--- config.mk ---
export PLATFORM = ihp-sg13g2
export DESIGN_NAME = key_operand_entry
export DESIGN_NICKNAME = d
export VERILOG_FILES = /design/src/rtl/key_operand_entry.sv
export SDC_FILE = /design/constraint.sdc
export NUM_CORES = 1
export LEC_CHECK = 0
export BUFFER_PORTS_ARGS = -buffer_cell sg13g2_buf_2
export CAP_MARGIN = 20
export CELL_PAD_IN_SITES_DETAIL_PLACEMENT = 1
export CELL_PAD_IN_SITES_GLOBAL_PLACEMENT = 2
export CORE_ASPECT_RATIO = 0.75
export CORE_MARGIN = 22
export CORE_UTILIZATION = 30
export CTS_CLUSTER_DIAMETER = 100
export DETAILED_ROUTE_END_ITERATION = 8
export PLACE_DENSITY = 0.76
export REMOVE_ABC_BUFFERS = 1
export SLEW_MARGIN = 20
export SYNTH_ARGS = -nofsm -noshare
export SYNTH_HDL_FRONTEND = slang
export SYNTH_SLANG_ARGS = --single-unit
--- constraint.sdc ---
create_clock -name CLOCK_50 -period 1.3 [get_ports CLOCK_50]
set_clock_uncertainty 0.2 [all_clocks]
set_input_delay 0.13 -clock CLOCK_50 [delete_from_list [all_inputs] [get_ports CLOCK_50]]
set_output_delay 0.13 -clock CLOCK_50 [all_outputs]
set_load 0.03 [all_outputs]
--- src/rtl/key_operand_entry.sv ---
`default_nettype none
// ============================================================================
// key_operand_entry: synchronises and debounces KEY[3:0], emits press pulses,
// and maintains operand A (clear / load SW / increment / decrement).
// Revision: 1.0
// ============================================================================
module key_operand_entry #(
  parameter int WIDTH           = 16,
  parameter int DEBOUNCE_CYCLES = 500000,
  parameter int CNT_W           = 20
) (
  input  logic             CLOCK_50,
  input  logic             reset,
  input  logic [3:0]       KEY,
  input  logic [WIDTH-1:0] SW,
  output logic [WIDTH-1:0] A,
  output logic             load,
  output logic [3:0]       key_level,
  output logic [3:0]       key_pressed
);

  localparam logic [CNT_W-1:0] c_LAST = CNT_W'(DEBOUNCE_CYCLES - 1);

  logic [3:0]       r_sync1;
  logic [3:0]       r_sync2;
  logic [3:0]       r_level;
  logic [3:0]       r_level_q;
  logic [3:0]       r_pressed;
  logic [3:0]       w_ksync;
  logic [3:0]       w_level_nxt;
  logic [WIDTH-1:0] r_a;
  logic [WIDTH-1:0] w_a_nxt;
  logic             r_load;
  logic             w_act;

  // Synchronisers reset to the released (high) level of the raw keys.
  always_ff @(posedge CLOCK_50) begin
    if (reset) begin
      r_sync1 <= 4'hF;
      r_sync2 <= 4'hF;
    end else begin
      r_sync1 <= KEY;
      r_sync2 <= r_sync1;
    end
  end

  assign w_ksync = ~r_sync2;

  for (genvar gi = 0; gi < 4; gi++) begin : g_debounce
    logic [CNT_W-1:0] r_cnt;
    logic             w_differ;
    logic             w_done;

    assign w_differ        = w_ksync[gi] ^ r_level[gi];
    assign w_done          = w_differ && (r_cnt == c_LAST);
    assign w_level_nxt[gi] = w_done ? w_ksync[gi] : r_level[gi];

    // Any cycle of agreement restarts the stability count.
    always_ff @(posedge CLOCK_50) begin
      if (reset || !w_differ || w_done) begin
        r_cnt <= '0;
      end else begin
        r_cnt <= r_cnt + 1'b1;
      end
    end
  end

  always_ff @(posedge CLOCK_50) begin
    if (reset) begin
      r_level   <= 4'h0;
      r_level_q <= 4'h0;
      r_pressed <= 4'h0;
    end else begin
      r_level   <= w_level_nxt;
      r_level_q <= r_level;
      r_pressed <= r_level & ~r_level_q;
    end
  end

  // Priority KEY0 > KEY3 > KEY2 > KEY1; one action per cycle.
  always_comb begin
    w_a_nxt = r_a;
    w_act   = |r_pressed;
    if (r_pressed[0]) begin
      w_a_nxt = '0;
    end else if (r_pressed[3]) begin
      w_a_nxt = SW;
    end else if (r_pressed[2]) begin
      w_a_nxt = r_a + 1'b1;
    end else if (r_pressed[1]) begin
      w_a_nxt = r_a - 1'b1;
    end
  end

  always_ff @(posedge CLOCK_50) begin
    if (reset) begin
      r_a    <= '0;
      r_load <= 1'b0;
    end else begin
      r_a    <= w_a_nxt;
      r_load <= w_act;
    end
  end

  assign A           = r_a;
  assign load        = r_load;
  assign key_level   = r_level;
  assign key_pressed = r_pressed;

endmodule
`default_nettype wire
* After elaboration in Yosys (flattened, before gate mapping)
Cells that the tools add are included.
** Cells by class
- Add/subtract/negate cells :: 6
- Eq/ne operators :: 4
- Muxes and demuxes :: 3
- Bitwise logic cells :: 7
- Reductions and logical operators :: 19
** Operators by type and width (count)
- adder 20 x 1 -> 20 bit (second input constant) :: 4
- equality test 20 x 19 -> 1 bit (second input constant) :: 4
- two-way mux 16 bit :: 3
- adder 16 x 1 -> 16 bit (second input constant) :: 1
- subtractor 16 x 1 -> 16 bit (second input constant) :: 1
- logical OR 1 bit :: 8
- inverter 4 bit :: 2
- AND 4 bit :: 1
- logical AND 1 bit :: 4
- zero test 1 bit :: 4
- OR reduction 4 bit :: 1
- XOR 1 bit :: 4
- nonzero test 3 bit :: 1
- OR reduction 2 bit :: 1
** Storage, ports and cells
- Flip-flop bits (word level) :: 117
- Input port bits :: 22
- Output and inout bits :: 25
- Word-level logic and storage cells :: 53

* Depth between registers and ports, before layout
Gate-level depths: netlist of run 1.
- Word-level depth :: 5
- Depth in mapped cells :: 9
- Gate-level depth less buffers :: 5

* Worst setup path before layout of run 1
Ideal clock, no wire load.
- Path kind :: flip-flop to flip-flop
- Start point :: register r_a[0], in the netlist A[0]
- End point :: register r_a[5], in the netlist A[5]
- Library setup time :: 0.120 ns
- Data arrival time :: 1.101 ns
- Data required time :: 0.980 ns
- Setup slack :: -0.122 ns
- Cell stages (with the launch flop) :: 8
- Path buffers :: 2
- Period minus slack after synthesis :: 1.422 ns
- Cell sequence :: dfrbpq_1 -> buf_2 -> or2_1 -> buf_2 -> or4_1 -> o21ai_1 -> mux2_1 -> nand2b_1
** Between the ends
- Word-level cells in the longest chain between the ends :: 4
- Elaborated cells between the ends (all ways) :: 5
- Those cells by class :: add/sub: 2; mux: 3
** RTL lines
- start: declaration :: line 31 : logic [WIDTH-1:0] r_a;
- start signal: assignment :: line 100 : r_a <= w_a_nxt;
- subtractor 16 x 1 -> 16 bit :: line 91 : w_a_nxt = r_a - 1'b1;
- two-way mux 16 bit :: line 90 : end else if (r_pressed[1]) begin
- two-way mux 16 bit * :: line 88 : end else if (r_pressed[2]) begin
- two-way mux 16 bit * :: line 86 : end else if (r_pressed[3]) begin
Mark *: on every way between the ends. The rest lies on a longest branch, timed or not. The select of a mux whose other input is x is not followed.
A chain may end at the register's enable or synchronous reset.

* Worst setup path in the final report of run 1
- Start point :: register g_debounce[0].r_cnt[0]
- End point :: register g_debounce[0].r_cnt[10]
** Between the ends
- Word-level cells in the longest chain between the ends :: 3
- Elaborated cells between the ends (all ways) :: 4
- Those cells by class :: add/sub: 1; eq/ne: 1; reduce/logical: 2
** RTL lines
- start: declaration :: line 50 : logic [CNT_W-1:0] r_cnt;
- start signal: assignment :: line 63 : r_cnt <= r_cnt + 1'b1;
- parallel branches: the longest is 3 deep, another holds adder 20 x 1 -> 20 bit
Parallel ways; which one is timed is not known.

==> flow_metrics.py, run 1 <==
metrics = {
    "sta": {
        "worst_slew_pin_slew_ns": 0.203,
        "max_slew_margin_pct": 91.9,
        "fmax_mhz": 747,
        "setup_viol_count_final": 13,
        "layout_min_cycle_time_ns": 1.34,
        "finalSetupTns_ns": -0.167,
        "final_hold_viol_count": 0,
        "slew_violations": 0,
        "fin_crit_sh_pct": 103,
        "setup_slack_ns": -0.0383,
        "rsz0062_at_grt": "true",
        "drv_fanout": 1,
    },
    "place": {
        "numPlacedInstances": 891,
        "gp_congestion": 0.489,
        "placed_cell_area_sq_um": 13000,
        "placement.io_buffers": 46,
        "dp_hpwl_um": 15400,
    },
    "yosys": {
        "syn_area_per_cell_sq_um": 17.6,
        "synthMuxAreaShare_pct": 1.67,
        "synthCells": 617,
        "synth_comb_area_leader": "simple AND/OR/NAND/NOR gates",
        "ys_seq_area_share_pct": 52.7,
        "synth_commonest_cells": "dfrbpq_1, nor2_1, xor2_1",
        "synth_compound_area_share_pct": 2.09,
        "synthesis.area_sq_um": 10900,
        "synth_most_common_cell": "dfrbpq_1",
        "ys_types": 31,
        "synthTopCellsByArea": "dfrbpq_1, nor2_1, xor2_1, xnor2_1, nand3_1",
        "synth.largest_area_cell": "dfrbpq_1",
        "netlist.area_leader.share_pct": 52.7,
        "synth-xor-area-share_pct": 11.9,
        "yosysWarnings": 1,
        "yosys.area_share.simple_pct": 26.7,
        "ys_ff_latch": 117,
        "synth_ff_type": "dfrbpq_1",
    },
    "run": {
        "max-cap-violations": 0,
    },
    "status": {
        "status": "finished with violations",
        "violations": "fanout limit, setup timing",
    },
    "clock_tree": {
        "clkLatencyLatePin_ns": 0.37,
        "clock_tree.root_cell": "buf_8",
        "clk_pin_slew_worst_paths_ns": 0.02,
        "cts_buffer_depth": 3,
        "cts_buffers": 49,
        "tritoncts": "done",
        "htreeDepth": 5,
        "clock_sinks": 117,
    },
    "grt": {
        "grt_use_total_pct": 5.17,
        "grt_overflow": 0,
        "grt_start_max_net_pins": 17,
        "grt_pass1_wl_um": 34100,
        "antenna_found_initial": 0,
        "grt_pass1_vias": 5567,
    },
    "die": {
        "ios": 47,
        "fp-row-count": 43,
        "die_y_um": 209,
        "nWellTaps": 0,
        "design.core.area_sq_um": 35700,
        "initial_core_util_pct": 30.5,
        "die_width_um": 264,
        "die-area_sq_um": 55100,
    },
    "finish": {
        "register_area_sq_um": 5760,
        "layout-area-overhead-vs-synth_pct": 46.5,
        "num-nets-final": 1021,
        "layoutNonFillerInstCount": 1008,
        "fin_area_sq_um": 15900,
        "nFillCells": 2436,
        "n_antenna_cell": 0,
        "multi_input_area_sq_um": 5010,
        "drive_above_1_share_pct": 26.5,
        "fin_util_pct": 44.7,
    },
    "setup_path": {
        "start_kind": "flip-flop",
        "cp_max_fo": 4,
        "cp.required_ns": 1.35,
        "arrival_ns": 1.38,
        "critPathKind": "reg2reg",
        "endpoint_kind": "flip-flop",
    },
    "pwr": {
        "p_leak_nw": 1240,
        "vdd.ir_drop.worst_uv": 5940,
        "p_per_area_nw_per_um2": 640,
    },
    "min_path": {
        "hold_path.class": "reg2reg",
    },
    "drt": {
        "postRouteAntennaNets": 0,
        "drt_wl_total_um": 21500,
        "drcViolationCount": 0,
        "via_count": 4994,
        "viasPerCell": 4.95,
        "drtPass1Iterations": 4,
        "wl_per_cell_um": 21.3,
        "drt_iter0_markers": 128,
    },
}
==> metal layers <==
layer	wire length [um]	part of all wire (%)	GRT usage [%]
Metal2	12000	56	12.2
Metal4	61	0.28	0
Metal5	0	0	0
Metal3	9420	44	8.76
==> final timing paths <==
kind / start / end / slack [ns] / depth (start not counted)
worst max-delay path: g_debounce[0].r_cnt[0] / g_debounce[0].r_cnt[10] / -0.04 / 9
worst min-delay path: r_level_q[3] / key_pressed[3] / 0.03 / 1
worst max register to register: g_debounce[0].r_cnt[0] / g_debounce[0].r_cnt[10] / -0.04 / 9
worst min register to register: r_level_q[3] / key_pressed[3] / 0.03 / 1
==> cell usage in the layout, fill, tap and decap left out, drive strengths merged <==
cell type,Yosys,routed
a21oi,7,7
a22oi,5,5
and2,20,20
and3,4,4
and4,12,12
buf,39,279
dfrbpq,117,117
dlygate4sd3,0,24
inv,19,30
mux2,10,10
nand2,38,38
nand2b,7,7
nand3,38,38
nand3b,2,2
nand4,27,27
nor2,106,106
nor2b,3,3
nor3,23,23
nor4,21,21
o21ai,12,12
or2,12,12
or3,1,1
or4,4,4
tiehi,1,117
xnor2,41,41
xor2,48,48
==> what timing repair did <==
item,in CTS,in global routing
gates resized for setup,62,92
setup buffers,19,17
endpoints found under the hold margin,32,0
hold buffers,24,0
pin swaps,67,78
cloned,0,0
endpoints found under the setup margin,84,93
==> state kept, by name (all words and copies together) (netlist names) <==
signal and cells:
load 1, g_debounce.r_cnt 80, r_sync1 4, r_level_q 4, key_level 4, r_sync2 4
A 16, key_pressed 4
==> worst max-delay path, stage by stage (launching register included) <==
cell and delay (ns):
dfrbpq_2 0.18, nand4_1 0.12, buf_4 0.11, buf_1 0.07
buf_2 0.08, nor3_2 0.10, buf_1 0.11, nand2_1 0.07
xor2_1 0.12, nor2_2 0.06
==> logic make-up (layout without fill, tap and decap cells) <==
family | after synthesis | in the layout
other | 1 | 117
AO/OA/AOI/OAI | 24 | 24
flip-flops | 117 | 117
buffers and inverters | 58 | 333
XOR/XNOR | 89 | 89
AND/OR/NAND/NOR | 318 | 318
multiplexers | 10 | 10
==> report_power, final <==
group	internal [mW]	switching (mW)	total, mW
Clock	3.66	1.44	5.11
Combinational	0.0915	0.102	0.193
Sequential	4.88	0.00366	4.88
==> layout make-up <==
| class | instances | area share (%) |
|---|---|---|
| Sequential cell | 117 | 36.2 |
| Multi-Input combinational cell | 441 | 31.5 |
| Timing Repair Buffer | 254 | 16.5 |
| Clock buffer | 49 | 9.45 |
| Tie cell | 117 | 5.33 |
| Inverter | 19 | 0.650 |
| Clock inverter | 11 | 0.376 |
==> stage by stage <==
step | hold slack [ns] | setup slack (ns) | power [mW]
global placement | 0.0211 | -0.0903 | 5.04
floorplan | -0.0173 | -0.199 | 4.97
finish | 0.0334 | -0.0383 | 10.2
global route | 0.0543 | -0.141 | 10.5
CTS | 0.0337 | -0.0453 | 10.2
detailed placement | 0.0278 | -0.148 | 5.04
Power figures use the tool's default switching activity.
==> inputs of run 2 (changes only) <==
--- a/config.mk
+++ b/config.mk
@@ -11,10 +11,10 @@
 export CELL_PAD_IN_SITES_GLOBAL_PLACEMENT = 2
 export CORE_ASPECT_RATIO = 0.75
 export CORE_MARGIN = 22
-export CORE_UTILIZATION = 30
+export CORE_UTILIZATION = 25
 export CTS_CLUSTER_DIAMETER = 100
 export DETAILED_ROUTE_END_ITERATION = 8
-export PLACE_DENSITY = 0.76
+export PLACE_DENSITY = 0.55
 export REMOVE_ABC_BUFFERS = 1
 export SLEW_MARGIN = 20
 export SYNTH_ARGS = -nofsm -noshare
==> flow_metrics.py, run 2 (synthesis results as in run 1) <==
metrics = {
    "drt": {
        "drtPass1Iterations": 4,
        "drt_iter0_markers": 156,
        "via_count": 5197,
        "drt_wl_total_um": 23200,
        "drcViolationCount": 0,
        "wl_per_cell_um": 22.5,
        "viasPerCell": 5.05,
        "postRouteAntennaNets": 0,
    },
    "sta": {
        "worst_slew_pin_slew_ns": 0.214,
        "setup_slack_ns": -0.0586,
        "final_hold_viol_count": 0,
        "slew_violations": 0,
        "rsz0062_at_grt": "true",
        "drv_fanout": 1,
        "fin_crit_sh_pct": 105,
        "finalSetupTns_ns": -0.676,
        "max_slew_margin_pct": 91.5,
        "layout_min_cycle_time_ns": 1.36,
        "setup_viol_count_final": 33,
        "fmax_mhz": 736,
    },
    "finish": {
        "fin_area_sq_um": 16100,
        "layoutNonFillerInstCount": 1030,
        "nFillCells": 2987,
        "multi_input_area_sq_um": 5050,
        "final_common_cell": "buf_1",
        "drive_above_1_share_pct": 28.2,
        "fin_util_pct": 37.7,
        "layout_common_cells": "buf_1, tiehi, dfrbpq_1",
        "largest-register": "g_debounce.r_cnt",
        "register_area_sq_um": 5770,
        "num-nets-final": 1043,
        "largest_reg_flops": 80,
        "n_antenna_cell": 0,
        "layout-area-overhead-vs-synth_pct": 48.2,
    },
    "clock_tree": {
        "clock_sinks": 117,
        "clk_pin_slew_worst_paths_ns": 0.02,
        "clkLatencyLatePin_ns": 0.37,
        "htreeDepth": 5,
        "cts_buffers": 49,
        "clock_tree.root_cell": "buf_8",
        "cts_buffer_depth": 3,
        "tritoncts": "done",
    },
    "grt": {
        "grt_pass1_wl_um": 36900,
        "grt_pass1_vias": 5804,
        "grt_use_total_pct": 4.87,
        "grt_overflow": 0,
        "antenna_found_initial": 0,
        "grt_start_max_net_pins": 17,
    },
    "setup_path": {
        "critPathSlowestCell": "dfrbpq_2",
        "reg2reg_from": "g_debounce[3].r_cnt[2]",
        "cp_max_fo": 4,
        "critical-path-max-stage-delay_ns": 0.19,
        "arrival_ns": 1.39,
        "endpoint_kind": "flip-flop",
        "start_kind": "flip-flop",
        "rrSetupSlack_ns": -0.06,
        "cp.required_ns": 1.34,
        "crit_chain": "nand4_1 > buf_4 > nor4_2 > buf_2 > nand3_1 > xor2_1 > nor2_1",
        "reg2reg_depth": 7,
        "critPathKind": "reg2reg",
        "r2r-end": "g_debounce[3].r_cnt[17]",
    },
    "pwr": {
        "p_int_mw": 8.62,
        "combinationalPowerShare_pct": 1.8,
        "p_clk_share_pct": 50.3,
        "p_per_area_nw_per_um2": 633,
        "vdd.ir_drop.worst_uv": 7680,
        "p_sw_share_pct": 15.4,
        "switchingPower_mw": 1.57,
        "p_leak_nw": 1680,
        "seq_power_share_pct": 47.9,
    },
    "min_path": {
        "hold_end": "key_pressed[3]",
        "hold_path.class": "reg2reg",
        "holdPathStages": 1,
        "min_from": "r_level_q[3]",
    },
    "die": {
        "die_y_um": 225,
        "die-area_sq_um": 63900,
        "nWellTaps": 0,
        "initial_core_util_pct": 25.4,
        "fp-row-count": 47,
        "design.core.area_sq_um": 42700,
        "ios": 47,
        "die_width_um": 285,
    },
    "place": {
        "placement.io_buffers": 46,
        "dp_hpwl_um": 17300,
        "placed_cell_area_sq_um": 13000,
        "pre_cts_ws_ns": -0.157,
        "numPlacedInstances": 902,
        "gp_congestion": 0.487,
    },
    "status": {
        "status": "finished with violations",
        "violations": "fanout limit, setup timing",
    },
    "run": {
        "max-cap-violations": 0,
    },
}
==> run 2: cell count changes in the layout (fill, tap and decap cells not counted), sizes merged <==
| cell | change |
|---|---|
| buf | +25 |
| dlygate4sd3 | -3 |
==> run 2: worst max-delay path by stage <==
stage                            from                 endpoint  slack (ns)  cells past startpoint
2_1_floorplan  g_debounce[1].r_cnt[0]  g_debounce[1].r_cnt[10]       -0.20                      5
5_1_grt        g_debounce[3].r_cnt[0]  g_debounce[3].r_cnt[17]       -0.16                      7
3_5_place_dp   g_debounce[3].r_cnt[2]  g_debounce[3].r_cnt[16]       -0.16                      7
4_1_cts        g_debounce[3].r_cnt[3]  g_debounce[3].r_cnt[19]       -0.09                      8
6_report       g_debounce[3].r_cnt[2]  g_debounce[3].r_cnt[17]       -0.06                      7
3_3_place_gp   g_debounce[3].r_cnt[2]  g_debounce[3].r_cnt[16]       -0.10                      7
==> run 2: final cells by class <==
class / count / area share [%]
inverters: 19 / 0.642
flip-flops and latches: 117 / 35.8
clock buffers: 49 / 9.34
clock inverters: 11 / 0.372
multi-input cells: 441 / 31.3
repair buffers: 276 / 17.2
tie cells: 117 / 5.27
==> run 2: routing by layer <==
layer / GRT usage [%] / vias to the layer above / part of all wire, % / wire length [um]
Metal1: - / 2870 / - / -
Metal3: 7.93 / 26 / 43 / 10100
Metal5: 0 / - / 0 / 0
Metal4: 0 / 0 / 0.36 / 84
Metal2: 11.9 / 2301 / 56 / 13100
==> run 2: critical path: cells and delay by family, from the launching register on <==
family                 cells  cell delay, ns
AND/OR/NAND/NOR            4            0.47
buffers and inverters      2            0.24
flip-flops                 1            0.19
XOR/XNOR                   1            0.12
==> run 2: per-stage QoR <==
| stage | power (mW) | hold WS (ns) |
|---|---|---|
| 2_1_floorplan | 4.97 | -0.0173 |
| 3_5_place_dp | 5.04 | 0.0348 |
| 4_1_cts | 10.3 | 0.0388 |
| 6_report | 10.2 | 0.0355 |
| 3_3_place_gp | 5.04 | 0.0267 |
| 5_1_grt | 10.5 | 0.0503 |
==> run 2: power groups by stage <==
| stage | registers (mW) | clock network [mW] | logic (mW) |
|---|---|---|---|
| 2_1_floorplan | 4.91 | 0 | 0.0603 |
| 3_3_place_gp | 4.91 | 0 | 0.124 |
| 3_5_place_dp | 4.91 | 0 | 0.125 |
| 4_1_cts | 4.88 | 5.22 | 0.172 |
| 5_1_grt | 4.88 | 5.41 | 0.209 |
| 6_report | 4.88 | 5.13 | 0.186 |
==> run 2: repair_timing <==
item	CTS	global route
setup buffers	27	22
gates resized for setup	83	92
cloned	0	0
pin swaps	80	80
endpoints found under the hold margin	31	0
setup endpoints to repair	91	95
hold buffers	21	0
==> inputs of run 3 (changes only) <==
==> constraint.sdc (replaced) <==
create_clock -name CLOCK_50 -period 1.3 [get_ports CLOCK_50]
set_clock_uncertainty 0.2 [all_clocks]
set_input_delay 0.13 -clock CLOCK_50 [delete_from_list [all_inputs] [get_ports CLOCK_50]]
set_output_delay 0.13 -clock CLOCK_50 [all_outputs]
set_load 0.01 [all_outputs]
==> flow_metrics.py, run 3 (synthesis results as in run 1) <==
metrics = {
    "status": {
        "status": "finished with violations",
        "violations": "fanout limit, setup timing",
    },
    "clock_tree": {
        "clock_sinks": 117,
        "clock_tree.root_cell": "buf_8",
        "clkLatencyLatePin_ns": 0.37,
        "htreeDepth": 5,
        "cts_buffer_depth": 3,
        "cts_buffers": 49,
        "clk_pin_slew_worst_paths_ns": 0.02,
        "tritoncts": "done",
    },
    "drt": {
        "wl_metal4_um": 63,
        "drt_iter0_markers": 125,
        "drtPass1Iterations": 4,
        "drt_wl_total_um": 23000,
        "via_count": 5112,
        "top_layer": "Metal4",
        "drcViolationCount": 0,
        "postRouteAntennaNets": 0,
        "metal2Wirelength_um": 13100,
        "wl_per_cell_um": 22.5,
        "viasPerCell": 5.01,
        "metal3_wirelength_um": 9780,
    },
    "finish": {
        "layout_common_cells": "buf_1, tiehi, dfrbpq_1",
        "n_antenna_cell": 0,
        "fin_area_sq_um": 16100,
        "drive_above_1_share_pct": 28.5,
        "largest_reg_flops": 80,
        "largest-register": "g_debounce.r_cnt",
        "layoutNonFillerInstCount": 1021,
        "final_common_cell": "buf_1",
        "fin_util_pct": 37.6,
        "num-nets-final": 1034,
        "layout-area-overhead-vs-synth_pct": 47.7,
    },
    "place": {
        "dp_hpwl_um": 16700,
        "numPlacedInstances": 903,
        "placed_cell_area_sq_um": 13000,
        "placement.io_buffers": 46,
        "gp_congestion": 0.488,
    },
    "die": {
        "die-area_sq_um": 63900,
        "design.core.area_sq_um": 42700,
        "fp-row-count": 47,
        "die_y_um": 225,
        "initial_core_util_pct": 25.4,
        "ios": 47,
        "die_width_um": 285,
        "nWellTaps": 0,
    },
    "pwr": {
        "p_per_area_nw_per_um2": 635,
        "seq_power_share_pct": 47.9,
        "p_int_mw": 8.63,
        "p_clk_share_pct": 50.3,
        "vdd.ir_drop.worst_uv": 10900,
        "switchingPower_mw": 1.57,
        "combinationalPowerShare_pct": 1.9,
        "p_leak_nw": 1690,
        "p_sw_share_pct": 15.4,
        "total_power_mw": 10.2,
    },
    "setup_path": {
        "critical-path-max-stage-delay_ns": 0.20,
        "crit_path_start": "g_debounce[1].r_cnt[7]",
        "reg2reg_from": "g_debounce[1].r_cnt[7]",
        "cp_max_fo": 5,
        "cp.required_ns": 1.34,
        "r2r-end": "g_debounce[1].r_cnt[14]",
        "critPathSlowestCell": "nand4_1",
        "reg2reg_depth": 7,
        "arrival_ns": 1.44,
        "start_kind": "flip-flop",
        "endpoint": "g_debounce[1].r_cnt[14]",
        "crit_chain": "nand4_1 > buf_2 > nor3_2 > buf_1 > nand3_1 > xor2_1 > nor2_1",
        "critPathKind": "reg2reg",
        "rrSetupSlack_ns": -0.1,
        "endpoint_kind": "flip-flop",
    },
    "sta": {
        "final_hold_viol_count": 0,
        "hold-worst-slack_ns": 0.0374,
        "setup_viol_count_final": 26,
        "rsz0062_at_grt": "true",
        "slew_violations": 0,
        "fmax_mhz": 717,
        "drv_fanout": 1,
        "worst_slew_pin_slew_ns": 0.214,
        "max_slew_margin_pct": 91.5,
        "fin_crit_sh_pct": 107,
        "layout_min_cycle_time_ns": 1.40,
        "setup_slack_ns": -0.0954,
    },
    "min_path": {
        "holdPathStages": 1,
        "hold_path.class": "reg2reg",
    },
    "grt": {
        "grt_use_total_pct": 4.76,
        "grt_start_max_net_pins": 17,
        "grt_pass1_vias": 5582,
        "grt_overflow": 0,
        "grt_pass1_wl_um": 35900,
        "antenna_found_initial": 0,
    },
    "run": {
        "max-cap-violations": 0,
    },
}
## run 3: cell type report
class                           count  area [sq um]
Clock inverter                     11          59.9
Timing Repair Buffer              267          2710
Sequential cell                   117          5770
Multi-Input combinational cell    441          5060
Fill cell                        2969         26700
Inverter                           19           103
Clock buffer                       49          1500
Tie cell                          117           849
## run 3: worst max-delay path: cells and delay by family (launching register included)
kind          cells  cell delay (ns)
xor+xnor          1             0.12
buf+inv           2             0.25
flops             1             0.18
simple gates      4             0.51
## run 3: metal layers
metal	up-vias	global-route usage (%)
Metal2	2240	11.7
Metal5	-	0
Metal4	0	0
Metal3	16	7.70
Metal1	2856	-
## run 3: through the flow
step                      setup TNS [ns]  worst slack, ns
final                             -0.561          -0.0954
after global routing               -6.96           -0.174
after CTS                          -2.33          -0.0806
after detailed placement           -5.86           -0.141
after global placement             -4.03           -0.117
after floorplan                   -10.14           -0.199
## run 3: what timing repair did
item / CTS / global route
setup buffers: 22 / 16
resized for setup: 106 / 70
hold endpoints to repair: 32 / 0
endpoints found under the setup margin: 89 / 91
pin swaps: 92 / 63
hold buffers: 21 / 0
## run 3: worst min-delay path by stage
| stage | endpoint | slack [ns] | from |
|---|---|---|---|
| global placement | key_pressed[0] | 0.03 | r_level_q[0] |
| finish | key_pressed[2] | 0.04 | r_level_q[2] |
| global route | key_pressed[0] | 0.05 | r_level_q[0] |
| CTS | key_pressed[2] | 0.04 | r_level_q[2] |
| detailed placement | key_pressed[0] | 0.03 | r_level_q[0] |
| floorplan | load | -0.02 | reset |
## run 3: power by group through the flow
stage               logic, mW  clock network (mW)  registers (mW)
finish                  0.189                5.13            4.88
global placement        0.128                   0            4.91
detailed placement      0.129                   0            4.91
global route            0.213                5.43            4.88
CTS                     0.178                5.23            4.88
floorplan              0.0603                   0            4.91
